<file path="src/rtl/sram_arbiter_pkg.sv">
// sram_arbiter_pkg
// Shared definitions for the IF/MEM SRAM arbiter: FSM state encoding,
// grant encoding, the default SRAM access time and the wait-counter width.
package sram_arbiter_pkg;

  typedef enum logic [1:0] {
    ST_IDLE   = 2'd0,
    ST_ACCESS = 2'd1,
    ST_DONE   = 2'd2
  } state_e;

  typedef enum logic {
    GNT_IF  = 1'b0,
    GNT_MEM = 1'b1
  } grant_e;

  // Default number of cycles the SRAM needs per access (legal 1..15).
  localparam int unsigned SRAM_WAIT_DEFAULT = 4;

  // Wide enough to hold SRAM_WAIT-1 for the whole legal range.
  localparam int unsigned CNT_W = 4;

endpackage

</file>
<file path="src/rtl/sram_wait_counter.sv">
// sram_wait_counter
// Down-counter that times one SRAM access.
//   clk  : clock
//   rst  : asynchronous active-high reset (counter -> 0)
//   load : start an access; counter loads WAIT-1
//   dec  : count down by one (saturates at 0)
//   zero : counter is 0, i.e. the current cycle is the last access cycle
module sram_wait_counter
  import sram_arbiter_pkg::*;
#(
  parameter int unsigned WAIT = SRAM_WAIT_DEFAULT
) (
  input  logic clk,
  input  logic rst,
  input  logic load,
  input  logic dec,
  output logic zero
);

  logic [CNT_W-1:0] cnt_q;
  logic [CNT_W-1:0] cnt_d;

  // Loading WAIT-1 makes the access span exactly WAIT cycles, with the
  // final one seen as cnt==0.
  always_comb begin
    cnt_d = cnt_q;
    if (load) begin
      cnt_d = CNT_W'(WAIT - 1);
    end else if (dec && (cnt_q != '0)) begin
      cnt_d = cnt_q - 1'b1;
    end
  end

  always_ff @(posedge clk or posedge rst) begin
    if (rst) begin
      cnt_q <= '0;
    end else begin
      cnt_q <= cnt_d;
    end
  end

  assign zero = (cnt_q == '0);

endmodule

</file>
<file path="src/rtl/sram_arbiter.sv">
// sram_arbiter
// Shares one single-port SRAM between the instruction-fetch stage and the
// MEM stage. Each access runs IDLE -> ACCESS (SRAM_WAIT cycles) -> DONE,
// and the granted port gets a one-cycle ready pulse in DONE.
// Ports:
//   clk, rst                     : clock, asynchronous active-high reset
//   if_req/if_addr               : fetch request and byte address
//   if_rdata/if_ready            : fetched word and completion pulse
//   mem_rd_en/mem_wr_en          : load / store request (both = store)
//   mem_addr/mem_wdata           : byte address and store data
//   mem_rdata/mem_ready          : load result and completion pulse
//   if_freeze/mem_freeze         : pipeline stall requests
//   sram_en/sram_we/sram_addr/
//   sram_wdata/sram_rdata        : SRAM interface (word addressed)
module sram_arbiter
  import sram_arbiter_pkg::*;
#(
  parameter int unsigned SRAM_WAIT = SRAM_WAIT_DEFAULT,
  parameter int unsigned ADDR_W    = 16
) (
  input  logic              clk,
  input  logic              rst,
  input  logic              if_req,
  input  logic [31:0]       if_addr,
  output logic [31:0]       if_rdata,
  output logic              if_ready,
  input  logic              mem_rd_en,
  input  logic              mem_wr_en,
  input  logic [31:0]       mem_addr,
  input  logic [31:0]       mem_wdata,
  output logic [31:0]       mem_rdata,
  output logic              mem_ready,
  output logic              if_freeze,
  output logic              mem_freeze,
  output logic              sram_en,
  output logic              sram_we,
  output logic [ADDR_W-1:0] sram_addr,
  output logic [31:0]       sram_wdata,
  input  logic [31:0]       sram_rdata
);

  state_e      state_q, state_d;
  grant_e      grant_q, grant_d;
  grant_e      last_grant_q, last_grant_d;
  logic        write_q, write_d;
  logic [31:0] if_rdata_q, if_rdata_d;
  logic [31:0] mem_rdata_q, mem_rdata_d;

  logic        mem_req;
  logic        cnt_load;
  logic        cnt_dec;
  logic        cnt_zero;
  logic        in_access;
  logic [31:0] granted_addr;

  assign mem_req = mem_rd_en | mem_wr_en;

  sram_wait_counter #(
    .WAIT(SRAM_WAIT)
  ) u_wait_cnt (
    .clk  (clk),
    .rst  (rst),
    .load (cnt_load),
    .dec  (cnt_dec),
    .zero (cnt_zero)
  );

  always_comb begin
    state_d      = state_q;
    grant_d      = grant_q;
    last_grant_d = last_grant_q;
    write_d      = write_q;
    if_rdata_d   = if_rdata_q;
    mem_rdata_d  = mem_rdata_q;
    cnt_load     = 1'b0;
    cnt_dec      = 1'b0;
    case (state_q)
      ST_IDLE: begin
        if (if_req || mem_req) begin
          state_d  = ST_ACCESS;
          cnt_load = 1'b1;
          // On a tie the port that was not served last wins.
          if (if_req && mem_req) begin
            grant_d = (last_grant_q == GNT_IF) ? GNT_MEM : GNT_IF;
          end else begin
            grant_d = mem_req ? GNT_MEM : GNT_IF;
          end
          last_grant_d = grant_d;
          // Read/write is frozen at grant so a withdrawn request cannot
          // turn a store into a read halfway through.
          write_d = (grant_d == GNT_MEM) && mem_wr_en;
        end
      end
      ST_ACCESS: begin
        cnt_dec = 1'b1;
        if (cnt_zero) begin
          state_d = ST_DONE;
          if (grant_q == GNT_IF) begin
            if_rdata_d = sram_rdata;
          end else if (!write_q) begin
            mem_rdata_d = sram_rdata;
          end
        end
      end
      ST_DONE: begin
        state_d = ST_IDLE;
      end
      default: begin
        state_d = ST_IDLE;
      end
    endcase
  end

  always_ff @(posedge clk or posedge rst) begin
    if (rst) begin
      state_q      <= ST_IDLE;
      grant_q      <= GNT_IF;
      last_grant_q <= GNT_IF;
      write_q      <= 1'b0;
      if_rdata_q   <= '0;
      mem_rdata_q  <= '0;
    end else begin
      state_q      <= state_d;
      grant_q      <= grant_d;
      last_grant_q <= last_grant_d;
      write_q      <= write_d;
      if_rdata_q   <= if_rdata_d;
      mem_rdata_q  <= mem_rdata_d;
    end
  end

  // SRAM strobes are pure decodes of registered state, so an asynchronous
  // reset drops them in the same cycle.
  assign in_access    = (state_q == ST_ACCESS);
  assign granted_addr = (grant_q == GNT_MEM) ? mem_addr : if_addr;
  assign sram_en      = in_access;
  assign sram_we      = in_access && (grant_q == GNT_MEM) && write_q;
  assign sram_addr    = in_access ? granted_addr[ADDR_W+1:2] : '0;
  assign sram_wdata   = mem_wdata;

  assign if_ready  = (state_q == ST_DONE) && (grant_q == GNT_IF);
  assign mem_ready = (state_q == ST_DONE) && (grant_q == GNT_MEM);
  assign if_rdata  = if_rdata_q;
  assign mem_rdata = mem_rdata_q;

  assign if_freeze  = if_req & ~if_ready;
  assign mem_freeze = mem_req & ~mem_ready;

  // Byte-offset and high address bits are not part of the word address.
  logic unused_addr_bits;
  assign unused_addr_bits = ^{if_addr[31:ADDR_W+2], if_addr[1:0],
                              mem_addr[31:ADDR_W+2], mem_addr[1:0]};

endmodule

</file>
<file path="config.mk">
export PLATFORM = ihp-sg13g2
export DESIGN_NAME = sram_arbiter
export DESIGN_NICKNAME = d
export VERILOG_FILES = /design/src/rtl/sram_arbiter_pkg.sv /design/src/rtl/sram_wait_counter.sv /design/src/rtl/sram_arbiter.sv
export SDC_FILE = /design/constraint.sdc
export NUM_CORES = 1
export LEC_CHECK = 0
export ABC_AREA = 1
export BUFFER_PORTS_ARGS = -buffer_cell sg13g2_buf_1
export CORE_MARGIN = 20
export CORE_UTILIZATION = 49
export CTS_BUF_LIST = sg13g2_buf_2 sg13g2_buf_4 sg13g2_buf_8
export CTS_CLUSTER_DIAMETER = 100
export CTS_CLUSTER_SIZE = 8
export DETAILED_ROUTE_END_ITERATION = 7
export GPL_TIMING_DRIVEN = 0
export PLACE_DENSITY = 0.95
export SYNTH_ARGS = -nofsm -noshare
export SYNTH_HDL_FRONTEND = slang
export SYNTH_HIERARCHICAL = 1
export SYNTH_SLANG_ARGS = --single-unit
</file>
<file path="constraint.sdc">
create_clock -name clk -period 3 [get_ports clk]
set_input_delay 0.9 -clock clk [delete_from_list [all_inputs] [get_ports clk]]
set_output_delay 0.9 -clock clk [all_outputs]
set_load 0.01 [all_outputs]
</file>
* Word level (Yosys, flattened, before mapping)
Cells that the tools add are included. W data, S select, Z words.
Operators by class: add/sub/neg operators 1, eq/ne operators 4, muxes and demuxes 15, bitwise gates (word level) 7, reductions and logical operators 16
Operators with widths (number):
- $mux W18 | 1
- $mux W16 | 1
- $mux W1 | 8
- $mux W4 | 2
- $logic_and A1 B1 Y1 | 7
- $logic_not A4 Y1 | 1
- $mux W2 | 2
- $ne A2 B2 Y1 const B | 2
- $not A1 Y1 | 4
- $pmux W2 S2 | 1
- $reduce_and A2 Y1 | 2
- $reduce_and A4 Y1 | 1
- $reduce_bool A4 Y1 | 1
- $sub A4 B1 Y4 const B | 1
- $reduce_and A3 Y1 | 1
- $and A1 B1 Y1 | 2
- $eq A2 B1 Y1 const B | 1
- $eq A2 B2 Y1 const B | 1
- $logic_not A2 Y1 | 1
- $reduce_bool A2 Y1 | 1
- $logic_or A1 B1 Y1 | 1
- $or A1 B1 Y1 | 1
Word-level totals: bits in registers 72, bits of input ports 133, word-level logic and storage cells 49

* Depth between registers and ports, before layout
Gate-level depths: netlist of the first run.
depth after elaboration 6, mapped depth 11, gate-level depth less buffers 9

* Hierarchy
Netlist of the first run, hierarchy kept.
By module, submodules not included:
- sram_arbiter | instances 1, cells an instance 428, area each 6172.6 sq um, seq. area each 3331.2 sq um
- sram_wait_counter | instances 1, cells an instance 25, area each 372.0 sq um, seq. area each 196.0 sq um

* Worst setup path before layout of the first run
Ideal clock, no wire load.
kind input-to-output, start point in mem_rd_en, end point out mem_freeze, arrival 1.059 ns, data required time 2.100 ns, slack 1.041 ns, cell stages on the path 2, path buffers 0, cell sequence nor2_1 -> nor2_1
Between the ends: word-level cells in the longest chain between the ends 2
RTL lines:
- start, declared | line sram_arbiter.sv:27 | input logic mem_rd_en,
- $or A1 B1 Y1 | line sram_arbiter.sv:56 | assign mem_req = mem_rd_en | mem_wr_en;
- $and A1 B1 Y1 | line sram_arbiter.sv:147 | assign mem_freeze = mem_req & ~mem_ready;
- end, declared | line sram_arbiter.sv:34 | output logic mem_freeze,
Every way passes these cells.

* Final worst setup path of the first run
start point reg state_q[0], end point out sram_addr[7]
Between the ends: word-level cells in the longest chain between the ends 2
RTL lines:
- start, declared | line sram_arbiter.sv:42 | state_e state_q, state_d;
- start signal, assigned | line sram_arbiter.sv:123 | state_q <= state_d;
- $eq A2 B1 Y1 | line sram_arbiter.sv:134 | assign in_access = (state_q == ST_ACCESS);
- $mux W16 | line sram_arbiter.sv:138 | assign sram_addr = in_access ? granted_addr[ADDR_W+1:2] : '0;
- end, declared | line sram_arbiter.sv:37 | output logic [ADDR_W-1:0] sram_addr,
Every way passes these cells.

==> results of run 1 <==
[Yosys cell counts]
master    count
nand3_1       3
inv_4         1
nor2b_1      32
buf_4         1
nand2_1     104
nor2_2        2
o21ai_1      19
buf_1        39
dfrbpq_1     72
nand4_1       1
buf_8         6
nor3_1       36
inv_1        62
nor2_1       39
buf_2         8
nor2b_2       1
nand3b_1      2
nand2_2       2
inv_2         1
a21oi_1      21
and3_1        1
[cells by family after synthesis]
group                  count (synthesis)
AND/OR/NAND/NOR                      223
AO/OA/AOI/OAI                         40
buffers and inverters                118
flip-flops                            72
[routing by layer]
layer | vias up | GRT usage | share of wire
Metal4 | 2 | 0.000574 | 0.031
Metal3 | 114 | 0.157 | 0.45
Metal2 | 1566 | 0.262 | 0.52
Metal1 | 1894 | - | -
Metal5 | - | 0 | 0.00039
[registers in the layout (all words and copies together) (netlist names)]
signal            count
if_rdata             32
last_grant_q          1
write_q               1
u_wait_cnt/cnt_q      4
mem_rdata            32
state_q               2
[how the worst max path moves through the flow]
| stage | slack [ns] | from | end | cells past startpoint |
|---|---|---|---|---|
| 2_1_floorplan | 0.70 | rst | if_rdata[0] | 1 |
| 3_3_place_gp | 0.22 | rst | mem_rdata[15] | 2 |
| 3_5_place_dp | 0.86 | mem_wr_en | mem_freeze | 4 |
| 4_1_cts | 0.59 | state_q[0] | sram_addr[7] | 9 |
| 5_1_grt | 0.40 | state_q[0] | sram_addr[7] | 9 |
| 6_report | 0.59 | state_q[0] | sram_addr[7] | 9 |
[power by group through the flow]
stage               sequential, mW  clock [mW]  combinational (mW)
CTS                           2.09       0.685                1.38
global placement              2.08           0                1.27
global route                  2.11       0.723                1.53
finish                        2.08       0.673                1.36
floorplan                     2.16           0               0.683
detailed placement            2.09           0                1.37
[area by class of cell]
type,count,area share
plain buffers,54,0.0597
clock buffers,17,0.0457
clock inverters,8,0.00508
inverters,64,0.0415
multi-input cells,263,0.251
flip-flops and latches,72,0.412
repair buffers,219,0.185
[metrics by stage]
stage	setup WS (ns)	hold slack, ns	instances	utilization	power [mW]
after floorplan	0.704	0.281	453	-	2.84
after global placement	0.220	0.280	639	0.625	3.35
after detailed placement	0.858	0.282	672	0.644	3.46
after CTS	0.590	0.292	697	0.679	4.15
after global routing	0.398	0.306	697	0.679	4.36
final	0.592	0.291	697	0.679	4.11
[worst max-delay path, delay by kind of cell, from the launching register on]
family | cells | cell delay [ns]
buf+inv | 6 | 0.71
compound gates | 2 | 0.16
flops | 1 | 0.22
simple gates | 1 | 0.08
==> out/results.tsv, run 1 <==
stage	metric	value	unit
finish	syn2layout_area_growth	30.9	%
worst_setup_path	worstPathArrival	1.51	ns
worst_setup_path	crit_path_frequent_cell	buf_1	
worst_setup_path	required	2.10	ns
sta	drv_fanout	1	
worst_setup_path	reg2regPathDepth	12	
power_and_ir_drop	power_switching_share	0.297	
hold_path	holdPathStages	2	
detailed_routing	metal2Wirelength	9190	um
worst_setup_path	reg2reg_slack	1.56	ns
finish	drive_above_1_share	0.0560	
status	status	complete, but fails checks	
die	die-area	24200	um2
hold_path	hold_class	reg2reg	
cts	ctsHoldBuffers	0	
power_and_ir_drop	leakage	309	nW
grt	grt_pass1_vias	3711	
worst_setup_path	worstReg2RegStart	u_wait_cnt/cnt_q[2]	
logic_synthesis	synthSimpleGateAreaFrac	0.273	
placed_design	place_area	8130	um2
power_and_ir_drop	pwr-share-seq	0.507	
worst_setup_path	path_max_fanout	8	
sta	fin_skew	0.00361	ns
grt	grtUsageTotal	0.102	
logic_synthesis	ys_ff_latch	72	
detailed_routing	antenna_left	0	
logic_synthesis	synth_comb_area_leader	simple AND/OR/NAND/NOR gates	
logic_synthesis	synth_nets	586	
finish	n_antenna_cell	0	
die	placementRows	29	
worst_setup_path	crit_type	reg2out	
finish	fill_cells	615	
run	cap_violations	0	
worst_setup_path	start_kind	register	
cts	cts_resized	0	
power_and_ir_drop	combPwrFrac	0.330	
sta	fin_crit	2.41	ns
sta	setup_viol	0	
worst_setup_path	regToRegEndpoint	mem_rdata[16]	
grt	gr-total-overflow	0	
sta	slew_violations	0	
sta	period_share	0.803	
status	violations	max-fanout violations	
logic_synthesis	syn_inst	453	
detailed_routing	via_per_inst	5.13	
grt	antenna_found_initial	0	
cts	cts_tree	done	
sta	timing.slew.headroom	0.896	
detailed_routing	drt_iter0_markers	227	
grt	grt_max_degree	17	
cts	postCtsSetupBuffers	0	
worst_setup_path	cpPeakStageDelay	0.22	ns
finish	seqCellArea	3530	um2
finish	final_cell_mix	buf_1 (258), nand2_1 (104), dfrbpq_1 (72), inv_1 (70), nor2_1 (39)	
finish	layout_commonest_cell	buf_1	
die	io_pins	251	
hold_path	min_to	if_rdata[11]	
finish	nets	824	
power_and_ir_drop	p_int	2.89	mW
sta	fmax	0.415	GHz
die	die_w	156	um
placed_design	io_buffers	186	
die	fp.dieH	156	um
cts	cts_sinks	72	
logic_synthesis	yosysTopAreaCell	dfrbpq_1	
detailed_routing	dr_wl_metal4	558	um
logic_synthesis	yosysWarnings	4	
logic_synthesis	synthTopCellsByArea	dfrbpq_1 (54%), nand2_1 (12%), inv_1 (5.2%)	
cts	clock_path_buffers	2	
finish	multiInputGateArea	2150	um2
worst_setup_path	cp-end-kind	primary output	
power_and_ir_drop	peakVddDrop	8.93	mV
power_and_ir_drop	clkPwrFrac	0.163	
detailed_routing	dr.pass1.iters	4	
logic_synthesis	synth_xor_area_frac	0	
placed_design	place_hpwl	14900	um
die	num_tap_cells	0	
die	initial_utilization	0.518	
logic_synthesis	synth_top_area_frac	0.539	
worst_setup_path	crit_path_top_delay_cell	dfrbpq_1	
worst_setup_path	worstPathCellList	inv_1, nor2_1, buf_2, buf_1, buf_2, buf_1, o21ai_1, a21oi_1, buf_1	
grt	grt_pass1_wl	26700	um
power_and_ir_drop	net-switching-power	1.22	mW
detailed_routing	num_vias	3576	
placed_design	gp_congestion	0.637	
hold_path	hold_start	if_rdata[11]	
logic_synthesis	synthMuxAreaShare	0	
cts	ctsRootBufferMaster	buf_4	
cts	h-tree-depth	4	
logic_synthesis	synth-compound-area-share	0.0554	
detailed_routing	wl_per_cell	25.6	um
detailed_routing	metal3WireLength	8080	um
detailed_routing	post-route-drc-count	0	
logic_synthesis	ys_types	21	
finish	final_area	8570	um2
sta	rsz0062_at_grt	false	
cts	numCtsBuffers	17	
detailed_routing	finalWirelength	17800	um
cts	cts.clk_slew.worst_paths	0.03	ns
logic_synthesis	syn_area_per_cell	14.4	um2
logic_synthesis	seq_area_frac_synth	0.539	
logic_synthesis	synth_area	6540	um2
sta	hold_viol_final	0	
sta	tns	0	ns
die	coreArea	12600	um2
sta	worst_pin_slew	0.260	ns
cts	worstSkewPairLatency	0.33	ns
power_and_ir_drop	pwr_density_cell	480	nW/um2
(Power assumes the default switching activity.)
==> run 2: changes to the inputs <==
Settings changed: CORE_UTILIZATION 49 to 46.
Clock period 3 ns to 2.25 ns, I/O delays scaled along.
==> out/results.tsv, run 2 (synthesized netlist as in run 1, its figures left out) <==
stage	metric	value	unit	change
status	status	complete, but fails checks		unchanged
status	violations	max-fanout violations		unchanged
die	coreArea	13500	um2	was 12600 um2
finish	layout_commonest_cell	buf_1		unchanged
sta	period_share	0.918		
grt	grt_pass1_wl	27600	um	was 26700 um
finish	drive_above_1_share	0.0588		was 0.0560
sta	tns	0	ns	unchanged
die	die-area	25400	um2	was 24200 um2
sta	worst_pin_slew	0.240	ns	was 0.260 ns
grt	grtUsageTotal	0.0977		was 0.102
finish	nets	824		unchanged
cts	cts_sinks	72		unchanged
worst_setup_path	required	1.57	ns	was 2.10 ns
cts	numCtsBuffers	17		unchanged
power_and_ir_drop	peakVddDrop	10.0	mV	was 8.93 mV
placed_design	io_buffers	186		unchanged
grt	antenna_found_initial	0		unchanged
cts	cts.clk_slew.worst_paths	0.03	ns	about the same
grt	grt_pass1_vias	3785		was 3711
die	num_tap_cells	0		unchanged
cts	h-tree-depth	4		unchanged
sta	fin_crit	2.06	ns	
sta	timing.slew.headroom	0.904		was 0.896
sta	setup_viol	0		unchanged
detailed_routing	drt_iter0_markers	196		was 227
hold_path	hold_class	reg2reg		unchanged
placed_design	place_area	8130	um2	unchanged
sta	fmax	0.484	GHz	
die	fp.dieH	159	um	was 156 um
finish	fill_cells	699		was 615
finish	final_cells	697		unchanged
sta	hold_viol_final	0		unchanged
die	io_pins	251		unchanged
worst_setup_path	path_max_fanout	8		unchanged
grt	grt_max_degree	17		unchanged
detailed_routing	dr_wl_metal4	476	um	was 558 um
sta	fin_skew	0.00506	ns	was 0.00361 ns
detailed_routing	finalWirelength	18100	um	was 17800 um
placed_design	gp_congestion	0.628		was 0.637
sta	slew_violations	0		unchanged
cts	worstSkewPairLatency	0.33	ns	about the same
finish	syn2layout_area_growth	31.0	%	was 30.9%
worst_setup_path	cp-end-kind	primary output		unchanged
cts	clock_path_buffers	2		unchanged
placed_design	place_hpwl	15200	um	was 14900 um
finish	n_antenna_cell	0		unchanged
die	placementRows	30		was 29
run	cap_violations	0		unchanged
grt	gr-total-overflow	0		unchanged
finish	final_cell_mix	buf_1 (256), nand2_1 (104), dfrbpq_1 (72), inv_1 (70), nor2_1 (39)		was buf_1 (258), nand2_1 (104), dfrbpq_1 (72), inv_1 (70), nor2_1 (39)
finish	final_core_util	0.635		was 0.679
worst_setup_path	start_kind	register		unchanged
worst_setup_path	crit_type	reg2out		unchanged
detailed_routing	num_vias	3595		was 3576
die	die_w	159	um	was 156 um
placed_design	placed_cells	672		unchanged
detailed_routing	post-route-drc-count	0		unchanged
finish	final_area	8570	um2	about the same
detailed_routing	antenna_left	0		unchanged
worst_setup_path	worstPathArrival	1.39	ns	was 1.51 ns
die	initial_utilization	0.485		was 0.518
sta	rsz0062_at_grt	false		unchanged
sta	drv_fanout	1		unchanged
power_and_ir_drop	pwr_density_cell	641	nW/um2	was 480 nW/um2
cts	ctsRootBufferMaster	buf_4		unchanged
detailed_routing	metal3WireLength	7880	um	was 8080 um
detailed_routing	metal2Wirelength	9760	um	was 9190 um
detailed_routing	via_per_inst	5.16		was 5.13
detailed_routing	wl_per_cell	26.0	um	was 25.6 um
detailed_routing	dr.pass1.iters	5		was 4
power_and_ir_drop	leakage	361	nW	was 309 nW
cts	cts_tree	done		unchanged
## run 2: cell types whose count changed in the layout (fill, tap and decap cells not counted)
cell,change
buf_2,+2
buf_1,-2
## run 2: metrics by stage
| stage | total power [mW] | hold WS (ns) | setup slack, ns |
|---|---|---|---|
| 6_report | 5.50 | 0.295 | 0.186 |
| 2_1_floorplan | 3.79 | 0.281 | 0.179 |
| 3_5_place_dp | 4.63 | 0.285 | 0.414 |
| 4_1_cts | 5.55 | 0.296 | 0.0512 |
| 3_3_place_gp | 4.46 | 0.279 | -0.303 |
| 5_1_grt | 5.85 | 0.310 | 0.00754 |
## run 2: worst max-delay path: stages, from the launching register on
cell and delay [ns]:
dfrbpq_1 0.22, inv_1 0.05, nor2_1 0.08, buf_2 0.10
buf_2 0.13, buf_2 0.10, buf_2 0.12, o21ai_1 0.06
a21oi_1 0.08, buf_1 0.12
## run 2: final cells by class
type | instances | area, um2 | area share
buffer | 54 | 512 | 0.0597
clock buffer | 17 | 392 | 0.0457
clock inverter | 8 | 43.5 | 0.00508
inverter | 64 | 356 | 0.0415
multi-input combinational | 263 | 2150 | 0.251
sequential | 72 | 3530 | 0.411
timing repair buffer | 219 | 1590 | 0.186
## run 2: per-layer routing
layer	GRT usage	part of all wire	vias up
Metal4	0	0.026	2
Metal5	0	0.00044	-
Metal3	0.151	0.43	92
Metal1	-	-	1896
Metal2	0.252	0.54	1605
## run 2: what timing repair did
item | CTS | global route
gates resized for setup | 0 | 2
endpoints found under the setup margin | 0 | 9
hold buffers | 0 | 0
setup buffers | 0 | 0
## run 2: path summary, 6_finish.rpt
check	start	end	slack, ns	cells past startpoint
worst min register to register	if_rdata[14]	if_rdata[14]	0.30	2
max in group asynchronous	rst	if_rdata[7]	0.93	5
worst max register to register	u_wait_cnt/cnt_q[3]	if_rdata[20]	0.79	12
worst min-delay path	if_rdata[14]	if_rdata[14]	0.30	2
worst max-delay path	state_q[0]	sram_addr[11]	0.19	9
min in group asynchronous	rst	u_wait_cnt/cnt_q[3]	0.63	2
## run 2: power by group
group          switching (mW)  internal (mW)  total (mW)
logic                    1.08          0.744        1.82
clock network           0.355          0.546       0.901
registers               0.204           2.57        2.78
